[src/rtl/patbuf_arbiter_if.sv]
// Host-side burst port of the pattern-buffer arbiter: command, write-beat
// and read-beat handshakes plus the end-of-burst pulse.
interface patbuf_arbiter_if #(
  parameter int unsigned d_width     = 8,
  parameter int unsigned adr_width   = 8,
  parameter int unsigned burst_width = 5
);
  logic                   host_cmd_valid;
  logic                   host_cmd_ready;
  logic                   host_cmd_write;
  logic [adr_width-1:0]   host_adr;
  logic [burst_width-1:0] host_len;
  logic                   host_wvalid;
  logic [d_width-1:0]     host_wdata;
  logic                   host_wready;
  logic                   host_rvalid;
  logic [d_width-1:0]     host_rdata;
  logic                   host_done;

  modport master (
    output host_cmd_valid, host_cmd_write, host_adr, host_len, host_wvalid, host_wdata,
    input  host_cmd_ready, host_wready, host_rvalid, host_rdata, host_done
  );

  modport slave (
    input  host_cmd_valid, host_cmd_write, host_adr, host_len, host_wvalid, host_wdata,
    output host_cmd_ready, host_wready, host_rvalid, host_rdata, host_done
  );
endinterface

[src/rtl/patbuf_arbiter.sv]
// Shares the pattern buffer between the PAT core (priority) and host bursts;
// a starvation counter forces a periodic host slot while the core is busy.
module patbuf_arbiter #(
  parameter  int unsigned d_width      = 8,
  parameter  int unsigned bufp_width   = 3,
  parameter  int unsigned fieldp_width = 5,
  parameter  int unsigned burst_width  = 5,
  parameter  int unsigned starve_limit = 4,
  localparam int unsigned A            = bufp_width + fieldp_width
) (
  input  logic                    clk,
  input  logic                    reset,
  input  logic                    core_req,
  input  logic [bufp_width-1:0]   core_bufp,
  input  logic [fieldp_width-1:0] core_fieldp,
  input  logic [fieldp_width-1:0] core_fieldwp,
  input  logic                    core_write_en,
  input  logic [d_width-1:0]      core_wdata,
  output logic [d_width-1:0]      core_rdata,
  output logic                    core_stall,
  patbuf_arbiter_if.slave         host,
  output logic [A-1:0]            pb_adr,
  output logic [A-1:0]            pb_wadr,
  output logic                    pb_write_en,
  output logic [d_width-1:0]      pb_wdata,
  input  logic [d_width-1:0]      pb_rdata
);

  typedef enum logic [1:0] {IDLE, WBURST, RBURST, DONE} state_t;

  state_t                 state, state_n;
  logic [burst_width-1:0] cnt, cnt_n;
  logic [burst_width-1:0] len, len_n;
  logic [A-1:0]           base, base_n;
  logic [3:0]             starve_cnt, starve_n;
  logic                   pending, host_grant;
  logic [A-1:0]           beat_adr;

  assign pending    = ((state == WBURST) && host.host_wvalid) || (state == RBURST);
  assign host_grant = pending && (!core_req || (starve_cnt == 4'(starve_limit)));
  assign core_stall = host_grant && core_req;
  assign beat_adr   = base + A'(cnt);
  assign core_rdata = pb_rdata;

  assign host.host_cmd_ready = (state == IDLE);
  assign host.host_done      = (state == DONE);

  always_ff @(posedge clk) begin
    if (reset) begin
      state           <= IDLE;
      cnt             <= '0;
      len             <= '0;
      base            <= '0;
      starve_cnt      <= '0;
      host.host_rvalid <= 1'b0;
      host.host_rdata  <= '0;
    end else begin
      state           <= state_n;
      cnt             <= cnt_n;
      len             <= len_n;
      base            <= base_n;
      starve_cnt      <= starve_n;
      host.host_rvalid <= host_grant && (state == RBURST);
      if (host_grant && (state == RBURST))
        host.host_rdata <= pb_rdata;
    end
  end

  always_comb begin
    state_n  = state;
    cnt_n    = cnt;
    len_n    = len;
    base_n   = base;
    starve_n = (pending && core_req && !host_grant) ? starve_cnt + 4'd1 : '0;
    case (state)
      IDLE: begin
        if (host.host_cmd_valid) begin
          base_n  = host.host_adr;
          len_n   = host.host_len;
          cnt_n   = '0;
          state_n = host.host_cmd_write ? WBURST : RBURST;
        end
      end
      WBURST, RBURST: begin
        if (host_grant) begin
          if (cnt == len) state_n = DONE;
          else            cnt_n   = cnt + 1'b1;
        end
      end
      DONE:    state_n = IDLE;
      default: state_n = IDLE;
    endcase
  end

  // Core owns both buffer ports unless the host holds the grant this cycle.
  always_comb begin
    pb_adr           = {core_bufp, core_fieldp};
    pb_wadr          = {core_bufp, core_fieldwp};
    pb_write_en      = core_req && core_write_en;
    pb_wdata         = core_wdata;
    host.host_wready = 1'b0;
    if (host_grant) begin
      if (state == WBURST) begin
        pb_wadr          = beat_adr;
        pb_write_en      = 1'b1;
        pb_wdata         = host.host_wdata;
        host.host_wready = 1'b1;
      end else begin
        pb_adr      = beat_adr;
        pb_write_en = 1'b0;
      end
    end
  end

endmodule

[src/flat_wrapper.sv]
// flat-port wrapper written by rule: the top's interface ports become plain ports
module patbuf_arbiter_flat 
#(
  parameter  int unsigned d_width      = 8,
  parameter  int unsigned bufp_width   = 3,
  parameter  int unsigned fieldp_width = 5,
  parameter  int unsigned burst_width  = 5,
  parameter  int unsigned starve_limit = 4,
  localparam int unsigned A            = bufp_width + fieldp_width
)
  (clk, reset, core_req, core_bufp, core_fieldp, core_fieldwp, core_write_en, core_wdata, core_rdata, core_stall, pb_adr, pb_wadr, pb_write_en, pb_wdata, pb_rdata, host_host_cmd_valid, host_host_cmd_write, host_host_adr, host_host_len, host_host_wvalid, host_host_wdata, host_host_cmd_ready, host_host_wready, host_host_rvalid, host_host_rdata, host_host_done);
  patbuf_arbiter_if #(.d_width(d_width), .adr_width(8), .burst_width(burst_width)) host_i ();
  input  logic clk;
  input  logic reset;
  input  logic core_req;
  input  logic [bufp_width-1:0] core_bufp;
  input  logic [fieldp_width-1:0] core_fieldp;
  input  logic [fieldp_width-1:0] core_fieldwp;
  input  logic core_write_en;
  input  logic [d_width-1:0] core_wdata;
  output logic [d_width-1:0] core_rdata;
  output logic core_stall;
  output logic [A-1:0] pb_adr;
  output logic [A-1:0] pb_wadr;
  output logic pb_write_en;
  output logic [d_width-1:0] pb_wdata;
  input  logic [d_width-1:0] pb_rdata;
  input wire logic [$bits(host_i.host_cmd_valid)-1:0] host_host_cmd_valid;
  input wire logic [$bits(host_i.host_cmd_write)-1:0] host_host_cmd_write;
  input wire logic [$bits(host_i.host_adr)-1:0] host_host_adr;
  input wire logic [$bits(host_i.host_len)-1:0] host_host_len;
  input wire logic [$bits(host_i.host_wvalid)-1:0] host_host_wvalid;
  input wire logic [$bits(host_i.host_wdata)-1:0] host_host_wdata;
  output wire logic [$bits(host_i.host_cmd_ready)-1:0] host_host_cmd_ready;
  output wire logic [$bits(host_i.host_wready)-1:0] host_host_wready;
  output wire logic [$bits(host_i.host_rvalid)-1:0] host_host_rvalid;
  output wire logic [$bits(host_i.host_rdata)-1:0] host_host_rdata;
  output wire logic [$bits(host_i.host_done)-1:0] host_host_done;
  assign host_i.host_cmd_valid = host_host_cmd_valid;
  assign host_i.host_cmd_write = host_host_cmd_write;
  assign host_i.host_adr = host_host_adr;
  assign host_i.host_len = host_host_len;
  assign host_i.host_wvalid = host_host_wvalid;
  assign host_i.host_wdata = host_host_wdata;
  assign host_host_cmd_ready = host_i.host_cmd_ready;
  assign host_host_wready = host_i.host_wready;
  assign host_host_rvalid = host_i.host_rvalid;
  assign host_host_rdata = host_i.host_rdata;
  assign host_host_done = host_i.host_done;
  patbuf_arbiter #(.d_width(d_width), .bufp_width(bufp_width), .fieldp_width(fieldp_width), .burst_width(burst_width), .starve_limit(starve_limit)) u_core (.clk(clk), .reset(reset), .core_req(core_req), .core_bufp(core_bufp), .core_fieldp(core_fieldp), .core_fieldwp(core_fieldwp), .core_write_en(core_write_en), .core_wdata(core_wdata), .core_rdata(core_rdata), .core_stall(core_stall), .host(host_i), .pb_adr(pb_adr), .pb_wadr(pb_wadr), .pb_write_en(pb_write_en), .pb_wdata(pb_wdata), .pb_rdata(pb_rdata));
endmodule
[config.mk]
export PLATFORM = ihp-sg13g2
export DESIGN_NAME = patbuf_arbiter_flat
export DESIGN_NICKNAME = d
export VERILOG_FILES = /design/src/rtl/patbuf_arbiter_if.sv /design/src/rtl/patbuf_arbiter.sv /design/src/flat_wrapper.sv
export SDC_FILE = /design/constraint.sdc
export NUM_CORES = 1
export LEC_CHECK = 0
export ABC_AREA = 1
export BUFFER_PORTS_ARGS = -buffer_cell sg13g2_buf_2
export CAP_MARGIN = 20
export CORE_ASPECT_RATIO = 1.2
export CORE_MARGIN = 24
export CORE_UTILIZATION = 45
export DETAILED_ROUTE_END_ITERATION = 12
export PLACE_DENSITY = 0.76
export SLEW_MARGIN = 15
export SYNTH_ARGS = -nofsm -noshare
export SYNTH_HDL_FRONTEND = slang
export SYNTH_SLANG_ARGS = --single-unit
[constraint.sdc]
create_clock -name clk -period 1.2 [get_ports clk]
set_input_delay 0 -clock clk [delete_from_list [all_inputs] [get_ports clk]]
set_output_delay 0 -clock clk [all_outputs]
set_load 0.05 [all_outputs]
==> results of run 1 <==
cell usage in the layout, fill, tap and decap left out, types with 20 or more instances in the layout:
| cell type | count |
|---|---|
| dfrbpq_1 | 23 |
| nand2_1 | 20 |
| nor2_1 | 25 |
| tiehi | 33 |
| buf_8 | 28 |
| buf_2 | 84 |
| buf_1 | 26 |
| dlygate4sd3_1 | 21 |
| a21oi_1 | 27 |
| o21ai_1 | 23 |
| inv_1 | 42 |
state kept, by name (all words and copies together) (netlist names):
register and cells:
u_core.base 8, u_core.cnt 5, u_core.host.host_rdata 8, u_core.host.host_rvalid 1, u_core.len 5, u_core.starve_cnt 4
u_core.state 2
critical path: stages, from the launching register on:
cell and delay [ns]:
dfrbpq_2 0.21, inv_4 0.03, nand2_2 0.05, a21oi_2 0.07, nand2_2 0.04, nand3_1 0.10, nand2_2 0.06, nand2_2 0.05
nand2_2 0.05, nand3_1 0.13, nand2_2 0.06, nand3_1 0.09, nand2_1 0.07, buf_8 0.10
layer usage:
| layer | vias up | track usage, % |
|---|---|---|
| Metal1 | 1225 | - |
| Metal2 | 1006 | 20.4 |
| Metal3 | 48 | 10.4 |
| Metal4 | 0 | 0.0718 |
| Metal5 | - | 0 |
worst paths after layout:
kind,to,slack (ns),cells past startpoint
max,pb_wadr[7],-0.12,13
min,u_core.base[0],0.02,3
max reg2reg,u_core.cnt[3],-0.04,10
min reg2reg,u_core.starve_cnt[0],0.27,1
metrics by stage:
step	utilization, %	cells
6_report	78.4	460
5_1_grt	78.4	460
4_1_cts	74.3	458
3_5_place_dp	63.1	407
3_3_place_gp	63.1	407
2_1_floorplan	-	301
power by group:
part / switching, W / internal, W
sequential: 0.000105 / 0.00180
clock: 0.000287 / 0.000292
combinational: 0.00114 / 0.000800
total: 0.00153 / 0.00290
cell type report:
cell class / instances / area (sq um)
clock buffer: 9 / 131
fill: 323 / 1680
inverter: 43 / 267
clock inverter: 7 / 38.1
tie: 33 / 240
timing repair buffer: 160 / 1970
sequential: 33 / 1630
multi-input combinational: 175 / 1840
cells by family (layout without fill, tap and decap cells):
| group | count (synthesis) | after routing | share of synthesized area [%] |
|---|---|---|---|
| XOR/XNOR | 12 | 12 | 4.69 |
| flip-flops | 33 | 33 | 43.5 |
| AND/OR/NAND/NOR | 86 | 86 | 18.9 |
| AO/OA/AOI/OAI | 63 | 63 | 15.8 |
| other | 1 | 33 | 0.195 |
| multiplexers | 14 | 14 | 6.83 |
| buffers and inverters | 60 | 219 | 10.1 |
timing repair:
action,CTS,global route
pin swaps,6,17
gates resized for setup,51,53
endpoints found under the setup margin,23,42
setup buffers,15,8
endpoints found under the hold margin,23,1
hold buffers,20,1
==> out/results.txt, run 1 <==
The type of the worst setup path is register to primary output. After routing the design area is 6120 sq um. TritonCTS built the clock tree.

At the worst endpoint, the required time is 1.20 ns. Detailed routing placed a total of 4160 um of wire on Metal3. For the final setup violation count, the log shows 10.

The H-tree was split into 3 levels. inv_1 is the most common cell in the netlist. Once detail routing completed, the nets flagged for antenna violations numbered 0. Power per unit of standard cell area: 723 nW/um^2. dfrbpq_1 takes more of the synthesized area than any other cell. Subtracting the final worst setup slack from the clock period gives 1.32 ns.

After layout, the worst path uses 110% of the clock period. At the placement stage, the worst setup path has a slack of 0.0280 ns. Input and output buffers added on the ports amount to 102. The total overflow reported by the global router is 0. Static timing analysis puts the maximum clock frequency at 0.757 GHz. The root buffer cell is buf_4. By count the netlist is led by 38 x inv_1, 37 x a21oi_1, 33 x dfrbpq_1, 29 x nor2_1, 28 x nand2_1. Tracing the worst setup path back leads to its startpoint at u_core.cnt[1]. The number of antenna violations at the first check in global routing was 0. The area of the mapped netlist came out at 3720 sq um.

The clock slew at the register clock pins of the worst setup and hold paths was 0.04 ns. The count of synthesis-stage warnings from yosys is 1, and the detail-routed via count per cell is 4.95. For the number of hold-slack violations in the final timing report, the log shows 0. The congestion estimate from routability-driven global placement came to 0.568. The run finished, with violations left.

Worst endpoint data arrival time: 1.32 ns. The die covers 19300 sq um. The top cell type's share of synthesized area was 43.5%. Among all flip-flop cells after synthesis, the most frequent one is dfrbpq_1. The first detailed-routing pass took 4 iterations. The routed design uses 268 um of Metal4 wire. Cells with a size suffix above 1 make up 38.3% of the layout.

Summed over all cells, the static leakage comes to 164 nW. The slew at the pin with the worst max-slew slack was 0.179 ns; the largest net degree at the start of global routing was 9. The logs give -0.627 ns for the total negative slack and 6570 um for the routed length on Metal2.

Across the VDD grid, the largest voltage drop is 6430 uV. For the final-stage net count, the log shows 512. In the synthesized netlist, the number of instances is 269. The run gives 0 as the max-fanout violation count. Buffers inserted during clock tree synthesis total 9.

The tools report the element type at the critical path start as a register. For the number of tap cells inserted, the log shows 0. No sink is reached through more buffers than the 2 on the longest clock path. For this block, the routed nets add up to 11000 um of wire. In the routed design, unresolved DRC markers number 0. The average cell area after synthesis came out at 13.8 sq um. The relative slew slack was 92.8%; the wire length per cell after detailed routing was 23.9 um. The design draws 0.00443 W. The min-delay analysis places its worst path in the category input port to register.

Core box area: 7800 sq um. The maximum fanout along the worst path came out at 4. Row generation in the floorplan step produced 25 rows. The die is 131 um wide. For this block, the via count after detailed routing is 2279. The number of slew-limit violations in the final report is 0. The final reports fail on setup timing.

The logs give 47.7% for the initial standard-cell utilization of the core and 8180 um for the post-DP HPWL. The logs give 33 for the TritonCTS sink count and 0.0213 ns for the worst slack on hold paths. Launch point of the worst reg-to-reg path: u_core.cnt[1].

The run gives 127 as the number of design-rule violations left by the first detailed-router iteration. The worst setup path is captured at a primary output. In this run the count of I/O pins placed on the die edge is 103.

The part of the Yosys area used for sequential elements is 43.5%, and the height of the die is 148 um. The number of max-cap violations came out at 0. The startpoint identified for the worst hold timing path is host_host_adr[0]. In the post-synthesis netlist, the biggest area contributors are dfrbpq_1 43%, a21oi_1 9.0%, mux2_1 6.8%, nor2_1 5.7%, o21ai_1 5.6%. After detailed placement, the total cell area comes to 4920 sq um. Counting flops and latches in the post-synthesis netlist gives 33. Top layer used by detailed routing: Metal4. Counting distinct cell types in the post-synthesis netlist gives 26. For this run, the total global-route usage over all layers was measured as 7.41%. Setup repair after global routing could not meet its margin everywhere. The first global-routing pass estimated 15800 um of wire. Clock latency on the worst-skew pair, taken at its later pin, is 0.22 ns. The least setup slack across all paths after layout came out at -0.121 ns. From synthesis to final layout, the design area changed by 64.6%. The number of global-route vias before repair is 2328, and the worst clock skew on the final layout is 0.00363 ns. The number of antenna diodes in the final layout is 0.
Note: power is estimated with default switching activity, not from simulation.
==> run 2: changes to the inputs <==
--- a/config.mk
+++ b/config.mk
@@ -13,6 +13,7 @@
 export CORE_UTILIZATION = 45
 export DETAILED_ROUTE_END_ITERATION = 12
 export PLACE_DENSITY = 0.76
+export SKIP_LAST_GASP = 1
 export SLEW_MARGIN = 15
 export SYNTH_ARGS = -nofsm -noshare
 export SYNTH_HDL_FRONTEND = slang
==> constraint.sdc (replaced) <==
create_clock -name clk -period 1.7 [get_ports clk]
set_input_delay 0 -clock clk [delete_from_list [all_inputs] [get_ports clk]]
set_output_delay 0 -clock clk [all_outputs]
set_load 0.05 [all_outputs]
==> out/results.txt, run 2 (synthesis results as in run 1) <==
The total cell area at the placement stage was 4840 sq um. The tools report the clock tree buffer depth as 2. After detailed routing, the average wire length per cell comes to 23.1 um. Of all nets on the critical path, the largest fanout is 8. The height of the die was 148 um. IR analysis of the VDD net gives a maximum drop of 6890 uV. For the number of antenna violations at the first check in global routing, the log shows 0.

Setup repair after global routing left no endpoint under its margin. The number of slew-limit violations in the final report came out at 0. The tools report the TritonCTS sink count as 33. The nature of the critical path endpoint was a primary output. Summed over all layers, the global routing overflow is 0. The run gives 9 as the clock buffer count from CTS. The number of global-route vias before repair came out at 2158. Clock latency on the worst-skew pair, taken at its later pin, is 0.22 ns. TritonCTS built the clock tree. The logs give 8200 um for the post-DP HPWL and 19300 sq um for the floorplan die area.

After clock tree synthesis, the clock-pin slew on the worst setup and hold paths is 0.04 ns. The H-tree generated during clock tree synthesis spans 3 levels. Setup violations remaining at the end of the flow were counted as 0.

The total wire length after detailed routing came out at 10100 um. The largest single stage delay on the critical path is 0.21 ns. The path class of the tightest hold or removal check is input port to register. In the final layout, the share of cells above drive strength 1 is 29.1%. Based on the critical path, the design can be clocked at up to 0.672 GHz.

Compared with the post-synthesis result, the final layout area differs by 44.5%. Grouping stages by cell kind, the critical path spends the most delay in buffers and inverters. For the relative slew slack, the log shows 91.3%. The weighted congestion reported at the end of routability-driven placement was 0.562. The floorplan step set the die width to 131 um. The tools report the global-route wire length before repair as 15000 um.

The slowest stage cell on the critical path was nor2_1. The final-stage net count is 489, and the initial standard-cell utilization of the core is 47.7%. The critical path goes through nor2_1 > a21oi_1 > nor2_1 > buf_2 > buf_1 > nor2_1 > a21oi_1 > buf_2.

The worst setup path is of the register to primary output kind. The run gives 7.16% as the overall routing resource usage. The pre-antenna-repair detailed-routing pass consisted of 4 iterations. Setup total negative slack on the finished layout was measured at 0 ns. The root buffer cell is buf_4.

The logs give 0 for the number of setup buffers added after CTS and 0 for the number of max-cap violations. The run gives 0 as the number of tap cells inserted. The number of design-rule violations left by the first detailed-router iteration was 194; the number of filler cells placed in the layout was 419. The count of buffering cells on the critical path with inverters included came out at 3. The largest registers in the layout are u_core.base x8, u_core.host.host_rdata x8. For this design, the CTS-stage hold fixing added 22 buffers. Summed area of non-filler cells in the final layout: 5370 sq um.

The run finished with clean final reports. The final worst-path cycle share is 87.5%. The number of input and output port buffers inserted was 102; the final antenna-violating net count was 0. The leading cell type in the layout, fill and taps excluded was buf_2. The power per unit of standard cell area came out at 526 nW/um^2. The logs give 0 for the number of hold-slack violations in the final timing report and 1.49 ns for the worst endpoint data arrival time. The logs give 9 for the largest net degree at the start of global routing and 0 for the diode insertion count for antenna repair.

The logs give 7800 sq um for the core box area and 0.00283 W for the power consumption. The initialized floorplan defines 25 standard-cell rows. The slew at the pin with the worst max-slew slack is 0.218 ns. The worst setup path is launched from a register. In the layout the commonest cells are 103 x buf_2, 45 x inv_1, 37 x a21oi_1. For the number of placed I/O pins, the log shows 103.

Most frequent cell on the critical path: nor2_1. The logs give 0 for the max-fanout violation count and 182 nW for the leakage power total. The detail-routed via count per cell came out at 5.01. Summing over every cut layer, the via total after detailed routing is 2190. Data on the critical path is required at its endpoint by 1.70 ns. The number of DRC violations after detailed routing was 0; the worst clock skew on the final layout was 0.00327 ns. Shortest clock period the worst path allows after layout: 1.49 ns. The number of gates resized after CTS was 0.
[run 2: final timing paths]
check	from	end	slack, ns	cells past startpoint
setup / recovery	u_core.starve_cnt[0]	pb_adr[5]	0.21	8
hold / removal	host_host_cmd_write	u_core.state[0]	0.05	3
setup reg to reg	u_core.starve_cnt[0]	u_core.host.host_rdata[7]	0.42	7
hold reg to reg	u_core.starve_cnt[0]	u_core.starve_cnt[0]	0.30	1
[run 2: worst reg2reg max path, delay by kind of cell (launching register included)]
family	cells	stage delay [ns]
flops	1	0.20
simple gates	2	0.30
buf+inv	2	0.39
compound gates	3	0.27
[run 2: layout make-up]
type	count	area (sq um)	area share, %
Sequential cell	33	1620	30.1
Timing Repair Buffer	137	1380	25.7
Inverter	43	247	4.59
Clock inverter	7	38.1	0.709
Clock buffer	9	131	2.43
Multi-Input combinational cell	175	1720	32.0
Tie cell	33	240	4.46
[run 2: per-stage QoR]
step	std cells	hold WS (ns)	util (%)	worst slack, ns
CTS	437	0.0355	68.9	0.216
floorplan	301	0.0527	-	0.389
global placement	399	0.172	62.1	0.497
global route	437	0.0422	68.9	0.0465
detailed placement	399	0.173	62.1	0.448
finish	437	0.0490	68.9	0.212
[run 2: routing by layer]
metal	global-route usage [%]	vias to the layer above	wire, um
Metal4	0.239	0	317
Metal2	20.1	948	5840
Metal3	9.63	61	3930
Metal5	0	-	0
Metal1	-	1181	-
[run 2: power breakdown]
part | internal [W] | switching [W] | total (W)
Clock | 0.000206 | 0.000198 | 0.000405
Sequential | 0.00127 | 0.0000806 | 0.00135
Combinational | 0.000364 | 0.000710 | 0.00107
==> run 3: changes to the inputs <==
--- a/config.mk
+++ b/config.mk
@@ -10,9 +10,9 @@
 export CAP_MARGIN = 20
 export CORE_ASPECT_RATIO = 1.2
 export CORE_MARGIN = 24
-export CORE_UTILIZATION = 45
+export CORE_UTILIZATION = 53
 export DETAILED_ROUTE_END_ITERATION = 12
-export PLACE_DENSITY = 0.76
+export PLACE_DENSITY = 0.95
 export SKIP_LAST_GASP = 1
 export SLEW_MARGIN = 15
 export SYNTH_ARGS = -nofsm -noshare
==> constraint.sdc (replaced) <==
create_clock -name clk -period 1.73 [get_ports clk]
set_input_delay 0 -clock clk [delete_from_list [all_inputs] [get_ports clk]]
set_output_delay 0 -clock clk [all_outputs]
set_load 0.05 [all_outputs]
==> out/results.txt, run 3 (synthesis results as in run 1) <==
The first global-routing pass estimated 16100 um of wire. The worst endpoint data arrival time is 1.57 ns, and the maximum fanout along the worst path is 6. The finished cells cover 5370 sq um. The logs give 0 for the number of setup buffers added after CTS and 9 for the clock buffer count from CTS. For the finished layout, the period the worst path requires is 1.57 ns. The die is 140 um tall. Across the run, the number of max-cap violations was 0.

The diode insertion count for antenna repair was 0. Once the floorplan was initialized, standard cells occupied 56.0% of the core. Summing over every cut layer, the via total after detailed routing is 2319. The power consumption came out at 0.00281 W. The post-DP HPWL is 8290 um, and the overall die width is 124 um. Clock-pin slew was measured on the worst setup and hold paths at 0.04 ns. The tools report the number of filler cells placed in the layout as 251.

The largest registers in the layout are u_core.base x8, u_core.host.host_rdata x8. The run gives 0 as the number of DRC violations after detailed routing. The clock passes through at most 2 buffers.

For the worst flop-to-flop path, the logic depth is 8. In this design, the largest share of critical-path delay is due to simple AND/OR/NAND/NOR gates. The library cell used most frequently in the layout, excluding fill and tap cells, is buf_2.

In this run the worst hold path is classified as input port to register. The run gives 0.570 as the weighted congestion reported at the end of routability-driven placement. For the worst slack on hold paths, the log shows 0.0413 ns. Summing all flip-flop and latch instances after layout gives 1620 sq um. Adding up every negative setup slack in the final design gives 0 ns.

The worst hold path passes through 4 cells. The tools report the worst clock skew on the final layout as 0.00377 ns. TritonCTS built the clock tree. For the pin with the worst max-slew slack, the measured transition is 0.340 ns. The number of hold-slack violations in the final timing report came out at 0. In this run the number of cells on the critical path is 13. At the later pin of the worst-skew pair, clock insertion delay measures 0.22 ns.

Setup repair after global routing left no endpoint under its margin. The H-tree generated during clock tree synthesis spans 3 levels. The slowest stage of the critical path belongs to the cell dfrbpq_1. In the final layout, the multi-input gates occupy 1720 sq um. In this run the static leakage power is 125 nW. Worst path required time: 1.73 ns. STA classifies the critical path startpoint as a register.

After floorplanning, the core was sized to cover 6640 sq um. The power per unit of standard cell area is 523 nW/um^2. Number of slew-limit violations in the final report: 0.

The top cell types in the final layout, fill and taps aside, are 102 x buf_2, 45 x inv_1, 37 x a21oi_1. Headroom to the max-slew limit came out at 86.4%. The placed instances occupy a cell area of 4840 sq um. The detailed router finished its first iteration with 180 violations. Timing would allow up to 0.636 GHz. Dividing the final minimum period by the clock period gives 90.9%. The worst setup path is captured at a primary output. For the total number of placement rows, the log shows 23.

The flow ran to the end, and the final reports show no timing, DRC or antenna violations. The count of nets left with antenna violations once routing finished came out at 0. For this run, the detailed router's first-pass iteration total came to 4. The peak per-stage delay on the critical path came out at 0.26 ns. Counting stages on the worst path, the most repeated cell is nand2_1. The tools report the max-fanout violation count as 0. Total wire length after detailed routing: 10900 um. The number of antenna violations at the first check in global routing came out at 0. Traced cell by cell, the critical path runs through nand2_1 > inv_2 > a21oi_2 > nand2_2 > nand3_1 > nand2_1 > nand2_1 > nand2_2 > nand3_1 > nand2_1 > nand3_1 > nand2_1 > buf_2.

For the largest net degree at the start of global routing, the log shows 9. Clock tree synthesis selected as its root buffer the cell buf_4. The number of input and output port buffers inserted works out to 102. For this run the aggregate overflow at the end of global routing stands at 0. Wire length per cell after detailed routing: 25.0 um. Measured on the finished design, the core utilization comes to 80.9%. The number of global-route vias before repair came out at 2241. By startpoint and endpoint, the worst setup path is classified as register to primary output. From synthesis to final layout, the design area changed by 44.3%. For the number of placed I/O pins, the log shows 103.

The peak ir drop on the vdd network came out at 8080 uV. The overall routing resource usage was 8.58%; the floorplan die area was 17400 sq um. Tap insertion was completed with 0 tapcells.

At the end of the flow, the number of nets in the layout was 488. The count of buffering cells on the critical path with inverters included was 2; the final setup violation count was 0. The TritonCTS sink count is 33, and the fraction of final layout cells sized beyond drive strength 1 is 29.1%. After detailed routing, the number of vias per cell comes to 5.32.
## run 3: cell types whose count changed in the layout (fill, tap and decap cells not counted)
cell      change
dfrbpq_1      -1
buf_2         -1
dfrbpq_2      +1
## run 3: power breakdown
group	internal, W	total (W)	switching (W)
Sequential	0.00124	0.00133	0.0000881
Clock	0.000203	0.000400	0.000197
Combinational	0.000357	0.00107	0.000718
Total	0.00180	0.00281	0.00100
## run 3: layout make-up
cell class | count | share of cell area (%)
Timing Repair Buffer | 136 | 25.6
Inverter | 43 | 4.60
Clock buffer | 9 | 2.43
Clock inverter | 7 | 0.710
Sequential cell | 33 | 30.2
Multi-Input combinational cell | 175 | 32.1
Tie cell | 33 | 4.46
## run 3: path summary, 6_finish.rpt
| path | startpoint | endpoint | slack, ns |
|---|---|---|---|
| hold / removal | host_host_cmd_write | u_core.state[1] | 0.04 |
| setup / recovery | u_core.cnt[0] | pb_wadr[7] | 0.16 |
| setup reg to reg | u_core.state[1] | u_core.cnt[3] | 0.39 |
| hold reg to reg | u_core.starve_cnt[0] | u_core.starve_cnt[0] | 0.30 |
## run 3: what timing repair did
action / 4_1_cts / 5_1_grt
hold endpoints to repair: 24 / 1
endpoints found under the setup margin: 0 / 1
resized for setup: 0 / 1
hold buffers: 21 / 1
## run 3: through the flow
stage,std cells,setup WS (ns)
after global routing,436,0.0128
after floorplan,301,0.419
final,436,0.157
after CTS,435,0.219
after detailed placement,398,0.442
after global placement,398,0.501
## run 3: worst register-to-register path, stage by stage, from the launching register on
cell,delay (ns)
dfrbpq_1,0.23
nor2_1,0.15
nand2_1,0.27
a21oi_2,0.13
nand2_2,0.10
nor3_2,0.16
nand3_1,0.11
nand2b_1,0.06
nor2_1,0.03
## run 3: routing by layer
layer	up-vias	global-route usage, %	wire [um]
Metal2	1032	24.8	6090
Metal5	-	0	0
Metal4	0	0.399	782
Metal1	1176	-	-
Metal3	111	10.9	4030
